File: src/rtl/vend_txn_ctrl.sv
// ----------------------------------------------------------------------------
// vend_txn_ctrl : coin credit, item selection, dispense and change sequencing
// Revision 1.0
// ----------------------------------------------------------------------------
`default_nettype none

module vend_txn_ctrl #(
  parameter int PRICE_GRAPE     = 5,
  parameter int PRICE_ORANGE    = 10,
  parameter int PRICE_MANGO     = 15,
  parameter int PRICE_PINEAPPLE = 20,
  parameter int MAX_CREDIT      = 40
) (
  input  logic       clk,
  input  logic       rst_n,
  input  logic       coin_valid,
  input  logic [4:0] coin_val,
  input  logic       sel_valid,
  input  logic [2:0] item_sel,
  input  logic       cancel,
  input  logic       vend_ack,
  input  logic       chg_ack,
  output logic       coin_accept,
  output logic       coin_reject,
  output logic       sel_err,
  output logic       vend_req,
  output logic [2:0] vend_item,
  output logic       vend_done,
  output logic       chg_req,
  output logic [4:0] chg_coin,
  output logic [5:0] credit,
  output logic       busy
);

  typedef enum logic [1:0] {
    IDLE     = 2'd0,
    COLLECT  = 2'd1,
    DISPENSE = 2'd2,
    CHANGE   = 2'd3
  } state_t;

  state_t     state, state_nxt;
  logic [5:0] credit_nxt;
  logic [2:0] vend_item_nxt;
  logic       vend_req_nxt, chg_req_nxt;
  logic [4:0] chg_coin_nxt;
  logic       accept_nxt, reject_nxt, err_nxt, done_nxt;

  logic [6:0] coin_sum;
  logic       coin_val_ok, coin_ok;
  logic       code_ok;
  logic [5:0] price;
  logic [5:0] change_left;

  function automatic logic [4:0] greedy_coin(input logic [5:0] amt);
    if (amt >= 6'd20)      greedy_coin = 5'd20;
    else if (amt >= 6'd10) greedy_coin = 5'd10;
    else if (amt >= 6'd5)  greedy_coin = 5'd5;
    else                   greedy_coin = 5'd0;
  endfunction

  function automatic logic [5:0] price_of(input logic [2:0] code);
    case (code)
      3'd1:    price_of = 6'(PRICE_GRAPE);
      3'd2:    price_of = 6'(PRICE_ORANGE);
      3'd3:    price_of = 6'(PRICE_MANGO);
      3'd4:    price_of = 6'(PRICE_PINEAPPLE);
      default: price_of = 6'd0;
    endcase
  endfunction

  // Sum is one bit wider than credit so the ceiling test cannot wrap.
  assign coin_sum    = {1'b0, credit} + {2'b00, coin_val};
  assign coin_val_ok = (coin_val == 5'd5) || (coin_val == 5'd10) || (coin_val == 5'd20);
  assign coin_ok     = coin_val_ok && (coin_sum <= 7'(MAX_CREDIT));
  assign code_ok     = (item_sel >= 3'd1) && (item_sel <= 3'd4);
  assign price       = price_of(item_sel);
  assign change_left = credit - {1'b0, chg_coin};

  always_comb begin
    state_nxt     = state;
    credit_nxt    = credit;
    vend_item_nxt = vend_item;
    vend_req_nxt  = vend_req;
    chg_req_nxt   = chg_req;
    chg_coin_nxt  = chg_coin;
    accept_nxt    = 1'b0;
    reject_nxt    = 1'b0;
    err_nxt       = 1'b0;
    done_nxt      = 1'b0;

    case (state)
      IDLE, COLLECT: begin
        // cancel outranks coin, coin outranks selection; losers are dropped.
        if (cancel) begin
          if ((state == COLLECT) && (credit != 6'd0)) begin
            state_nxt    = CHANGE;
            chg_req_nxt  = 1'b1;
            chg_coin_nxt = greedy_coin(credit);
          end
        end else if (coin_valid) begin
          if (coin_ok) begin
            credit_nxt = coin_sum[5:0];
            accept_nxt = 1'b1;
            state_nxt  = COLLECT;
          end else begin
            reject_nxt = 1'b1;
          end
        end else if (sel_valid) begin
          if (!code_ok || (credit < price)) begin
            err_nxt = 1'b1;
          end else begin
            credit_nxt    = credit - price;
            vend_item_nxt = item_sel;
            vend_req_nxt  = 1'b1;
            state_nxt     = DISPENSE;
          end
        end
      end

      DISPENSE: begin
        reject_nxt = coin_valid;
        if (vend_ack) begin
          vend_req_nxt = 1'b0;
          done_nxt     = 1'b1;
          if (credit != 6'd0) begin
            state_nxt    = CHANGE;
            chg_req_nxt  = 1'b1;
            chg_coin_nxt = greedy_coin(credit);
          end else begin
            state_nxt = IDLE;
          end
        end
      end

      CHANGE: begin
        reject_nxt = coin_valid;
        if (chg_ack) begin
          credit_nxt = change_left;
          if (change_left == 6'd0) begin
            state_nxt    = IDLE;
            chg_req_nxt  = 1'b0;
            chg_coin_nxt = 5'd0;
          end else begin
            chg_coin_nxt = greedy_coin(change_left);
          end
        end
      end

      default: state_nxt = IDLE;
    endcase
  end

  always_ff @(posedge clk or negedge rst_n) begin
    if (!rst_n) begin
      state       <= IDLE;
      credit      <= 6'd0;
      vend_item   <= 3'd0;
      vend_req    <= 1'b0;
      chg_req     <= 1'b0;
      chg_coin    <= 5'd0;
      coin_accept <= 1'b0;
      coin_reject <= 1'b0;
      sel_err     <= 1'b0;
      vend_done   <= 1'b0;
      busy        <= 1'b0;
    end else begin
      state       <= state_nxt;
      credit      <= credit_nxt;
      vend_item   <= vend_item_nxt;
      vend_req    <= vend_req_nxt;
      chg_req     <= chg_req_nxt;
      chg_coin    <= chg_coin_nxt;
      coin_accept <= accept_nxt;
      coin_reject <= reject_nxt;
      sel_err     <= err_nxt;
      vend_done   <= done_nxt;
      busy        <= (state_nxt == DISPENSE) || (state_nxt == CHANGE);
    end
  end

endmodule

`default_nettype wire

File: config.mk
export PLATFORM = asap7
export DESIGN_NAME = vend_txn_ctrl
export DESIGN_NICKNAME = d
export VERILOG_FILES = /design/src/rtl/vend_txn_ctrl.sv
export SDC_FILE = /design/constraint.sdc
export NUM_CORES = 1
export LEC_CHECK = 0
export ABC_AREA = 1
export BUFFER_PORTS_ARGS = -buffer_cell BUFx2_ASAP7_75t_R
export CAP_MARGIN = 30
export CORE_AREA = 1 1 12 12.2
export CORNER = BC
export DETAILED_ROUTE_END_ITERATION = 16
export DIE_AREA = 0 0 13 13.2
export PLACE_DENSITY_LB_ADDON = 0.05
export REMOVE_ABC_BUFFERS = 1
export SLEW_MARGIN = 20
export SYNTH_ARGS = -nofsm -noshare
export SYNTH_HDL_FRONTEND = slang
export SYNTH_SLANG_ARGS = --single-unit
File: constraint.sdc
# times in ps, capacitances in fF
create_clock -name clk -period 485 [get_ports clk]
set_clock_uncertainty 20 [all_clocks]
set_input_delay 48.5 -clock clk [delete_from_list [all_inputs] [get_ports clk]]
set_output_delay 48.5 -clock clk [all_outputs]
set_load 1 [all_outputs]
==> impl_metrics.ini, run 1 <==
[outcome]
status = finished, final reports clean

[power]
power.share.combinational_pct = 74.7
switching_power_mw = 0.429
sw_frac_of_total_pct = 52.3
power.clock.fraction_pct = 6.2
power.sequential.fraction_pct = 19.1
vdd_drop_max_mv = 6.54
power_per_cell_area_nw_per_um2 = 20300
leakage_nw = 21.5
total_power_mw = 0.820
internal_power_mw = 0.392

[global_routing]
global_route.overflow_total = 0
gr-usage-all-layers_pct = 5.88
grt_pass1_vias = 2348
largest_net_degree_at_the_start_of_global_routing = 22
global_route_wire_length_before_repair_mm = 1.25

[setup_path]
setup.worst_path.end_class = flop
worst-endpoint-arrival_ps = 368
data_required_time_of_the_worst_path_ps = 502
critical_path.startpoint_type = flop
critical_path_class = reg -> reg
crit_path_max_fanout = 6
crit-reg2reg-launch = credit[0]
setup.worst_path.start = credit[0]

[clocking]
cts_sinks = 21
post_cts_resized = 0
cts_inserted_buffers = 3
cts_tree = built
post_cts.repair.setup_buffers = 0
cts_buffer_depth = 2
cts.root.buffer_cell = BUFx4_ASAP7_75t_R
htreeDepth = 1
path_clk_slew_ps = 19
worstSkewPairLatency_ps = 40

[floorplan]
floorplan.die_area_um2 = 172
initial_standard_cell_utilization_of_the_core_pct = 28.9
fp.dieH_um = 13.2
design.core.area_um2 = 121
count_of_pins_on_the_block_boundary = 36
die_w_um = 13
floorplan.rows = 41

[hold_path]
hold_class = in -> reg
worst_hold_startpoint = cancel

[place]
placed_cells_incl_taps = 427
placer_congestion_estimate = 0.537
dp_hpwl_um = 667
detailed_place.area_um2 = 39.8
place.port_buffers = 35

[routing]
route.m4.wl_um = 46
dr.max_layer_used = M5
detail_route.iter0.violations = 30
route.antenna.remaining_nets = 0
wirelength_m2_um = 363
m3_length_um = 391
wirelength_um = 814
routedWlPerCell_um = 1.88
remaining_drc_errors = 0
drt-vias-per-instance = 5.94
routed-via-count = 2567
detailedRoute.firstPassIterationCount = 2

[sta]
grt_setup_unrepaired = false
max_freq_mhz = 2850
timing.setup.tns_ps = 0
final-hold-violation-count = 0
maxSlewHeadroom_pct = 70.8
layout_worst_path_cycle_share_pct = 72.3
worstMarginPinSlew_ps = 93.3
final-setup-viol-count = 0
maxSlewViolCount = 0
final.min_clock_period_ps = 351

[cells_and_area]
antennaDiodeCount = 0
final_net_count = 371
final_layout_size_suffix_gt1_share_pct = 26.6
fin_cells = 432
fin_util_pct = 33.3
final.fill_count = 633
layout.cells.most_common_list = INVx1_ASAP7_75t_R (45), NAND2x1_ASAP7_75t_R (40), NOR2x1_ASAP7_75t_R (36), BUFx2_ASAP7_75t_R (36), OAI21x1_ASAP7_75t_R (24)
layout.cells.most_common = INVx1_ASAP7_75t_R
post_route_design_area_um2 = 40.4
flow.area_growth_from_synthesis_pct = 15.2

[yosys]
synth_flop_cell = DFFASRHQNx1_ASAP7_75t_R
syn-mean-instance-area_um2 = 0.117
asyncSetResetFlopFracSynth_pct = 100
synth_seq_cells = 21
post_synth_num_cell_types = 36
yosysWarningCount = 1
seq_area_frac_synth_pct = 22.7
syn_inst = 301
netlist_area_um2 = 35.1

[run]
drv_cap = 0
[metrics by stage]
stage               hold slack, ps  worst slack [ps]
floorplan                     11.6               160
global placement              18.0               133
detailed placement            18.1               137
CTS                           4.43               134
global route                  5.19               124
finish                        5.67               134
[layout make-up]
cell class	count	area, µm²	share of cell area [%]
flip-flops and latches	21	7.96	19.7
inverters	55	2.70	6.67
repair buffers	36	2.62	6.49
well taps	82	2.39	5.91
clock buffers	4	0.539	1.33
tie cells	21	0.919	2.27
multi-input cells	213	23.3	57.6
[cell usage after synthesis, types with 7 or more instances]
cell type | number | area (µm²)
INVx1_ASAP7_75t_R | 45 | 1.97
NAND2x1_ASAP7_75t_R | 40 | 3.50
NOR2x1_ASAP7_75t_R | 36 | 3.15
OAI21x1_ASAP7_75t_R | 24 | 2.80
DFFASRHQNx1_ASAP7_75t_R | 21 | 7.96
AO21x1_ASAP7_75t_R | 18 | 1.57
AOI21x1_ASAP7_75t_R | 16 | 1.87
AND2x2_ASAP7_75t_R | 13 | 1.14
NAND3x1_ASAP7_75t_R | 8 | 1.28
OA21x2_ASAP7_75t_R | 8 | 0.816
XOR2x2_ASAP7_75t_R | 8 | 1.28
AND3x1_ASAP7_75t_R | 7 | 0.612
[per-layer routing]
metal | track usage (%) | up-vias
M2 | 14.5 | 1440
M1 | - | 1023
M6 | 0 | 0
M5 | 1.01 | 0
M7 | 0 | -
M3 | 11.6 | 89
M4 | 1.60 | 15
[state kept, by name (all words and copies together) (netlist names)]
register,count
credit,6
chg_coin,4
vend_item,3
busy,1
chg_req,1
coin_accept,1
coin_reject,1
sel_err,1
state,1
vend_done,1
vend_req,1
[power groups by stage]
| stage | clock (mW) | sequential, mW | combinational (mW) |
|---|---|---|---|
| after floorplan | 0 | 0.150 | 0.528 |
| after global placement | 0 | 0.161 | 0.619 |
| after detailed placement | 0 | 0.160 | 0.617 |
| after CTS | 0.0531 | 0.158 | 0.619 |
| after global routing | 0.0543 | 0.161 | 0.646 |
| final | 0.0509 | 0.157 | 0.613 |
[worst max-delay path, cell delays in order (launching register included)]
cell	delay (ps)
DFFASRHQNx1_ASAP7_75t_R	70
INVx3_ASAP7_75t_R	24
NOR2x1_ASAP7_75t_R	14
FAx1_ASAP7_75t_R	27
OA21x2_ASAP7_75t_R	23
OAI22x1_ASAP7_75t_R	11
FAx1_ASAP7_75t_R	61
NOR2x1_ASAP7_75t_R	18
INVx1_ASAP7_75t_R	7
OR4x1_ASAP7_75t_R	35
OA21x2_ASAP7_75t_R	20
AO21x1_ASAP7_75t_R	15
[cells by family (layout without fill, tap and decap cells)]
kind of cell             after synthesis  after routing  share of synthesized area, %
XOR/XNOR                              12             12                          5.48
flip-flops                            21             21                          22.7
AND/OR/NAND/NOR                      115            115                          31.9
other                                  1             21                         0.125
adder cells (fa/ha/maj)                7              7                          3.65
buffers and inverters                 66             95                          10.8
AO/OA/AOI/OAI                         79             79                          25.4
[worst paths after layout]
kind | endpoint | slack (ps) | depth (start not counted)
max in group asynchronous | credit[1] | 422 | 2
setup reg to reg | chg_req | 134 | 11
hold reg to reg | chg_coin[4] | 18 | 1
hold / removal | state[0] | 6 | 3
min in group asynchronous | chg_req | 7 | 2
setup / recovery | chg_req | 134 | 11
[timing repair]
action / 4_1_cts / 5_1_grt
hold buffers: 1 / 0
endpoints found under the setup margin: 0 / 0
endpoints found under the hold margin: 21 / 0
Power figures use the tool's default switching activity.
==> run 2, diff against run 1 <==
--- a/config.mk
+++ b/config.mk
@@ -5,13 +5,13 @@
 export SDC_FILE = /design/constraint.sdc
 export NUM_CORES = 1
 export LEC_CHECK = 0
-export ABC_AREA = 1
+export ABC_AREA = 0
 export BUFFER_PORTS_ARGS = -buffer_cell BUFx2_ASAP7_75t_R
 export CAP_MARGIN = 30
-export CORE_AREA = 1 1 12 12.2
+export CORE_AREA = 1 1 11.4 11.6
 export CORNER = BC
 export DETAILED_ROUTE_END_ITERATION = 16
-export DIE_AREA = 0 0 13 13.2
+export DIE_AREA = 0 0 12.4 12.6
 export PLACE_DENSITY_LB_ADDON = 0.05
 export REMOVE_ABC_BUFFERS = 1
 export SLEW_MARGIN = 20
==> constraint.sdc (replaced) <==
# times in ps, capacitances in fF
create_clock -name clk -period 360 [get_ports clk]
set_clock_uncertainty 20 [all_clocks]
set_input_delay 36 -clock clk [delete_from_list [all_inputs] [get_ports clk]]
set_output_delay 36 -clock clk [all_outputs]
set_load 1 [all_outputs]
==> run 2 against run 1 <==
Cell count down 10%; hold slack worse by 4.4 ps; power up 29%; sequential power up 17%; register-to-register slack worse by 110 ps; synthesized area down 11%; sequential share of layout area up 1.5 points; clock power down 9.8%; via count down 2.4%; routed wire length down 3.4%.
==> impl_metrics.ini, run 2 <==
[yosys]
synth_top_cell_by_area = DFFASRHQNx1_ASAP7_75t_R
syn-mean-instance-area_um2 = 0.126
netlist_area_um2 = 31.3
synth.top_cell.area_share_pct = 25.5
yosysWarningCount = 1
synth_flop_cell = DFFASRHQNx1_ASAP7_75t_R
post_synth_num_cell_types = 41
synth_most_common_cell = INVx1_ASAP7_75t_R
post_synth_most_frequent_cells = INVx1_ASAP7_75t_R (33), AO21x1_ASAP7_75t_R (24), DFFASRHQNx1_ASAP7_75t_R (21)
syn_inst = 248
asyncSetResetFlopFracSynth_pct = 100
seq_area_frac_synth_pct = 25.5
synth_seq_cells = 21
synth_area_leaders = DFFASRHQNx1_ASAP7_75t_R (25%), AO21x1_ASAP7_75t_R (6.7%), XNOR2x2_ASAP7_75t_R (6.7%)

[place]
detailed_place.area_um2 = 36.8
place.port_buffers = 35
dp_worst_setup_slack_ps = 24.6
placer_congestion_estimate = 0.556
dp_hpwl_um = 642

[power]
power.share.combinational_pct = 78.2
internal_power_mw = 0.569
switching_power_mw = 0.485
power.clock.fraction_pct = 4.4
power.sequential.fraction_pct = 17.4
vdd_drop_max_mv = 7.83
leakage_nw = 20.8
sw_frac_of_total_pct = 46.0
power_per_cell_area_nw_per_um2 = 28100
total_power_mw = 1.05

[cells_and_area]
layout.cells.most_common_list = BUFx2_ASAP7_75t_R (44), INVx1_ASAP7_75t_R (33), AO21x1_ASAP7_75t_R (24), DFFASRHQNx1_ASAP7_75t_R (21), TIEHIx1_ASAP7_75t_R (21)
final_net_count = 333
largest_registers_in_the_final_layout = credit: 6 flops, chg_coin: 4 flops, vend_item: 3 flops
largest_register_ffs = 6
flow.area_growth_from_synthesis_pct = 20.0
post_route_design_area_um2 = 37.5
final_layout_size_suffix_gt1_share_pct = 41.0
layout.cells.most_common = BUFx2_ASAP7_75t_R
antennaDiodeCount = 0
fin_util_pct = 35.3
registers.top_by_ff_count = credit

[sta]
worstMarginPinSlew_ps = 82.2
max_freq_mhz = 2960
grt_setup_unrepaired = false
fin_ws_ps = 21.7
final.min_clock_period_ps = 338
layout_worst_path_cycle_share_pct = 94.0
timing.setup.tns_ps = 0
maxSlewHeadroom_pct = 74.3
final-setup-viol-count = 0
maxSlewViolCount = 0
final-hold-violation-count = 0

[routing]
routed-via-count = 2505
m3_length_um = 379
wirelength_um = 786
remaining_drc_errors = 0
detailedRoute.firstPassIterationCount = 3
detail_route.iter0.violations = 32
routedWlPerCell_um = 2.03
route.m4.wl_um = 40
route.antenna.remaining_nets = 0
wirelength_m2_um = 338
drt-vias-per-instance = 6.46

[setup_path]
data_required_time_of_the_worst_path_ps = 367
regToRegSetupSlack_ps = 22
critical_path_class = reg -> reg
critical_path.startpoint_type = flop
number_of_cells_traversed_by_the_worst_register_to_register_path = 13
crit_path_max_fanout = 4
worst-endpoint-arrival_ps = 345
setup.worst_path.end_class = flop

[clocking]
post_cts.repair.setup_buffers = 0
htreeDepth = 1
cts_inserted_buffers = 3
path_clk_slew_ps = 33
worstSkewPairLatency_ps = 38
cts.root.buffer_cell = BUFx2_ASAP7_75t_R
cts_buffer_depth = 2
cts_sinks = 21
cts_tree = built
post_cts_resized = 0

[global_routing]
global_route_wire_length_before_repair_mm = 1.24
gr-usage-all-layers_pct = 6.26
global_route.overflow_total = 0
largest_net_degree_at_the_start_of_global_routing = 22
grt_pass1_vias = 2482

[floorplan]
count_of_pins_on_the_block_boundary = 36
design.core.area_um2 = 106
initial_standard_cell_utilization_of_the_core_pct = 29.4
die_w_um = 12.4
floorplan.die_area_um2 = 156
fp.dieH_um = 12.6
floorplan.rows = 38

[run]
drv_cap = 0

[outcome]
status = finished, final reports clean

[hold_path]
hold_class = in -> async
-- run 2: cell count changes after synthesis, sizes merged, moves of 7 or more --
cell / before / now
NAND2: 44 / 11
NOR2: 37 / 8
OAI21: 24 / 4
INV: 55 / 37
XNOR2: 4 / 16
OR3: 0 / 11
NAND3: 9 / 1
AOI21: 16 / 9
MAJ: 2 / 9
-- run 2: power groups by stage --
stage / logic [mW] / clock network, mW / registers, mW
after floorplan: 0.640 / 0 / 0.203
after global placement: 0.831 / 0 / 0.188
after detailed placement: 0.830 / 0 / 0.187
after CTS: 0.832 / 0.0472 / 0.185
after global routing: 0.864 / 0.0490 / 0.188
final: 0.825 / 0.0459 / 0.184
-- run 2: metrics by stage --
stage,hold WS (ps),std cells
floorplan,-0.903,258
CTS,1.77,388
finish,1.26,388
global placement,19.4,378
detailed placement,20.2,378
global route,1.02,388
-- run 2: worst max-delay path, stage by stage, from the launching register on --
cell and delay [ps]:
DFFASRHQNx1_ASAP7_75t_R 52, INVx1_ASAP7_75t_R 16, AND2x2_ASAP7_75t_R 19, FAx1_ASAP7_75t_R 24
INVx1_ASAP7_75t_R 13, MAJx2_ASAP7_75t_R 23, MAJx2_ASAP7_75t_R 21, FAx1_ASAP7_75t_R 39
INVx1_ASAP7_75t_R 13, AOI21x1_ASAP7_75t_R 7, OR3x1_ASAP7_75t_R 26, AO21x1_ASAP7_75t_R 17
OA211x2_ASAP7_75t_R 26, AOI21x1_ASAP7_75t_R 9
-- run 2: logic make-up after synthesis --
group / count (synthesis) / share of synthesized area, %
AOI/OAI and AO/OA: 68 / 24.7
and+or+nand+nor: 78 / 24.4
adders and majority gates: 14 / 7.04
DFF: 21 / 25.5
buffers and inverters: 47 / 8.35
other: 1 / 0.140
xor gates and xnor gates: 19 / 9.89
-- run 2: final cells by class --
class,instances,area (µm²)
Tap cell,76,2.22
Timing Repair Buffer,50,3.78
Clock buffer,3,0.219
Clock inverter,1,0.0875
Multi-Input combinational cell,179,20.6
Sequential cell,21,7.96
Fill cell,584,68.9
Inverter,37,1.68
Tie cell,21,0.919
-- run 2: path summary, 6_finish.rpt --
check	to	start
max	chg_coin[3]	chg_coin[0]
min	vend_item[1]	rst_n
max reg2reg	chg_coin[3]	chg_coin[0]
min reg2reg	vend_req	vend_req
max in group asynchronous	chg_coin[0]	rst_n
min in group clk	vend_done	vend_ack
-- run 2: repair_timing --
item,in CTS,in global routing
setup endpoints to repair,0,0
hold endpoints to repair,24,0
hold buffers,6,0
-- run 2: per-layer routing --
metal	vias to the layer above	global-route usage [%]	share of wire, %
M1	956	-	-
M2	1434	14.7	43
M3	88	12.6	48
M4	27	1.27	5.1
M5	0	1.97	3.4
M6	0	0	0
M7	-	0	0
==> run 3, diff against run 2 <==
==> constraint.sdc (replaced) <==
# times in ps, capacitances in fF
create_clock -name clk -period 304 [get_ports clk]
set_clock_uncertainty 20 [all_clocks]
set_input_delay 30.4 -clock clk [delete_from_list [all_inputs] [get_ports clk]]
set_output_delay 30.4 -clock clk [all_outputs]
set_load 1 [all_outputs]
==> run 3 against run 2 <==
The flow now finishes with violations (setup timing); largest power group unchanged; routed wire length is the same; non-clock buffer count grew 34; via count grew 4.9%; largest cell class unchanged; die area is the same.
==> impl_metrics.ini, run 3 (synthesis gave the netlist of run 2 again) <==
[outcome]
status = finished, violations left
failed_checks = setup timing

[floorplan]
floorplan.rows = 38
floorplan.die_area_um2 = 156
count_of_pins_on_the_block_boundary = 36
initial_standard_cell_utilization_of_the_core_pct = 29.4
fp.dieH_um = 12.6
design.core.area_um2 = 106
die_w_um = 12.4

[clocking]
cts.root.buffer_cell = BUFx2_ASAP7_75t_R
path_clk_slew_ps = 33
cts_sinks = 21
cts_tree = built
htreeDepth = 1
cts_inserted_buffers = 3
worstSkewPairLatency_ps = 39
cts_buffer_depth = 2

[setup_path]
worst-endpoint-arrival_ps = 320
data_required_time_of_the_worst_path_ps = 312
critical_path.slowest_cell = DFFASRHQNx1_ASAP7_75t_R
crit_path_max_incr_delay_ps = 48
critical_path_class = reg -> reg
critical_path.cell_chain = INVx1 -> AND2x2 -> FAx1 -> INVx1 -> MAJx2 -> MAJx2 -> FAx1 -> INVx1 -> AOI21x1 -> OR3x1 -> AO21x1 -> OA211x2 -> AOI21x1
critical_path.startpoint_type = flop
setup.worst_path.end_class = flop
path_common_cell = INVx1_ASAP7_75t_R
crit_path_max_fanout = 2

[routing]
route.antenna.remaining_nets = 0
routed-via-count = 2628
detailedRoute.firstPassIterationCount = 3
drt-vias-per-instance = 6.23
wirelength_m2_um = 326
detail_route.iter0.violations = 54
wirelength_um = 786
remaining_drc_errors = 0
routedWlPerCell_um = 1.86
route.m4.wl_um = 44
m3_length_um = 387

[sta]
final-setup-viol-count = 8
max_freq_mhz = 3210
fin_ws_ps = -7.86
layout_worst_path_cycle_share_pct = 103
maxSlewHeadroom_pct = 75.8
worstMarginPinSlew_ps = 77.3
grt_setup_unrepaired = true
final-hold-violation-count = 0
timing.setup.tns_ps = -30.9
final.min_clock_period_ps = 312
maxSlewViolCount = 0

[global_routing]
grt-busiest-layer = M2
gr-usage-all-layers_pct = 6.35
global_route.overflow_total = 0
m3_usage_pct = 12.7
global_route_wire_length_before_repair_mm = 1.27
groute.layer.m4.usage_pct = 1.24
grt_pass1_vias = 2541
largest_net_degree_at_the_start_of_global_routing = 22
globalRoutem2Util_pct = 14.8

[cells_and_area]
layout.cells.most_common = BUFx2_ASAP7_75t_R
registers.top_by_ff_count = credit
largest_registers_in_the_final_layout = credit: 6 flops, chg_coin: 4 flops, vend_item: 3 flops
final_net_count = 367
largest_register_ffs = 6
fin_cells = 422
flow.area_growth_from_synthesis_pct = 30.5
final.fill_count = 602
layout.cells.most_common_list = BUFx2_ASAP7_75t_R (51), BUFx3_ASAP7_75t_R (35), INVx1_ASAP7_75t_R (33), AO21x1_ASAP7_75t_R (24)
antennaDiodeCount = 0
final_layout_size_suffix_gt1_share_pct = 47.7

[power]
leakage_nw = 23.3
vdd_drop_max_mv = 10.8
power_per_cell_area_nw_per_um2 = 34200
total_power_mw = 1.40

[place]
placer_congestion_estimate = 0.538
placed_cells_incl_taps = 398
place.port_buffers = 35
dp_hpwl_um = 652
dp_worst_setup_slack_ps = -16.2

[hold_path]
hold_class = in -> reg

[run]
drv_cap = 0
[run 3: worst paths after layout]
check | startpoint | to | slack [ps] | cells past startpoint
max | chg_coin[0] | chg_coin[3] | -8 | 13
min | cancel | coin_reject | 2 | 4
max reg2reg | chg_coin[0] | chg_coin[3] | -8 | 13
min reg2reg | vend_req | vend_req | 20 | 1
max in group asynchronous | rst_n | chg_coin[2] | 233 | 4
min in group asynchronous | rst_n | vend_item[2] | 7 | 4
[run 3: metrics by stage]
stage	hold slack, ps	utilization, %	cell area [µm²]
finish	1.98	38.3	40.8
global route	1.12	38.3	40.8
CTS	1.35	38.3	40.7
detailed placement	20.0	36.3	38.6
global placement	19.6	36.3	38.6
floorplan	-6.50	-	31.2
[run 3: timing repair]
action | CTS | global route
setup endpoints to repair | 12 | 13
setup buffers | 6 | 1
hold buffers | 13 | 0
pin swaps | 20 | 6
hold endpoints to repair | 28 | 0
resized for setup | 4 | 0
[run 3: worst max-delay path, delay by kind of cell, from the launching register on]
family | cells | cell delay (ps)
DFF | 1 | 48
and+or+nand+nor | 2 | 40
buffers and inverters | 3 | 34
AOI/OAI and AO/OA | 4 | 58
adders and majority gates | 4 | 101
[run 3: area by class of cell]
type | count | area [µm²] | area share (%)
tie | 21 | 0.919 | 2.25
timing repair buffer | 84 | 6.71 | 16.4
tap | 76 | 2.22 | 5.43
multi-input combinational | 179 | 21.0 | 51.5
sequential | 21 | 7.96 | 19.5
clock buffer | 3 | 0.219 | 0.536
inverter | 37 | 1.68 | 4.11
clock inverter | 1 | 0.0875 | 0.215
[run 3: routing by layer]
layer | part of all wire (%) | up-vias
M6 | 0 | 0
M4 | 5.6 | 26
M5 | 3.4 | 0
M1 | - | 1024
M3 | 49 | 96
M2 | 41 | 1482
M7 | 0 | -
[run 3: power by group]
part	total, mW	switching, mW	internal (mW)
combinational	1.14	0.539	0.599
clock	0.0558	0.0399	0.0158
sequential	0.203	0.0371	0.166
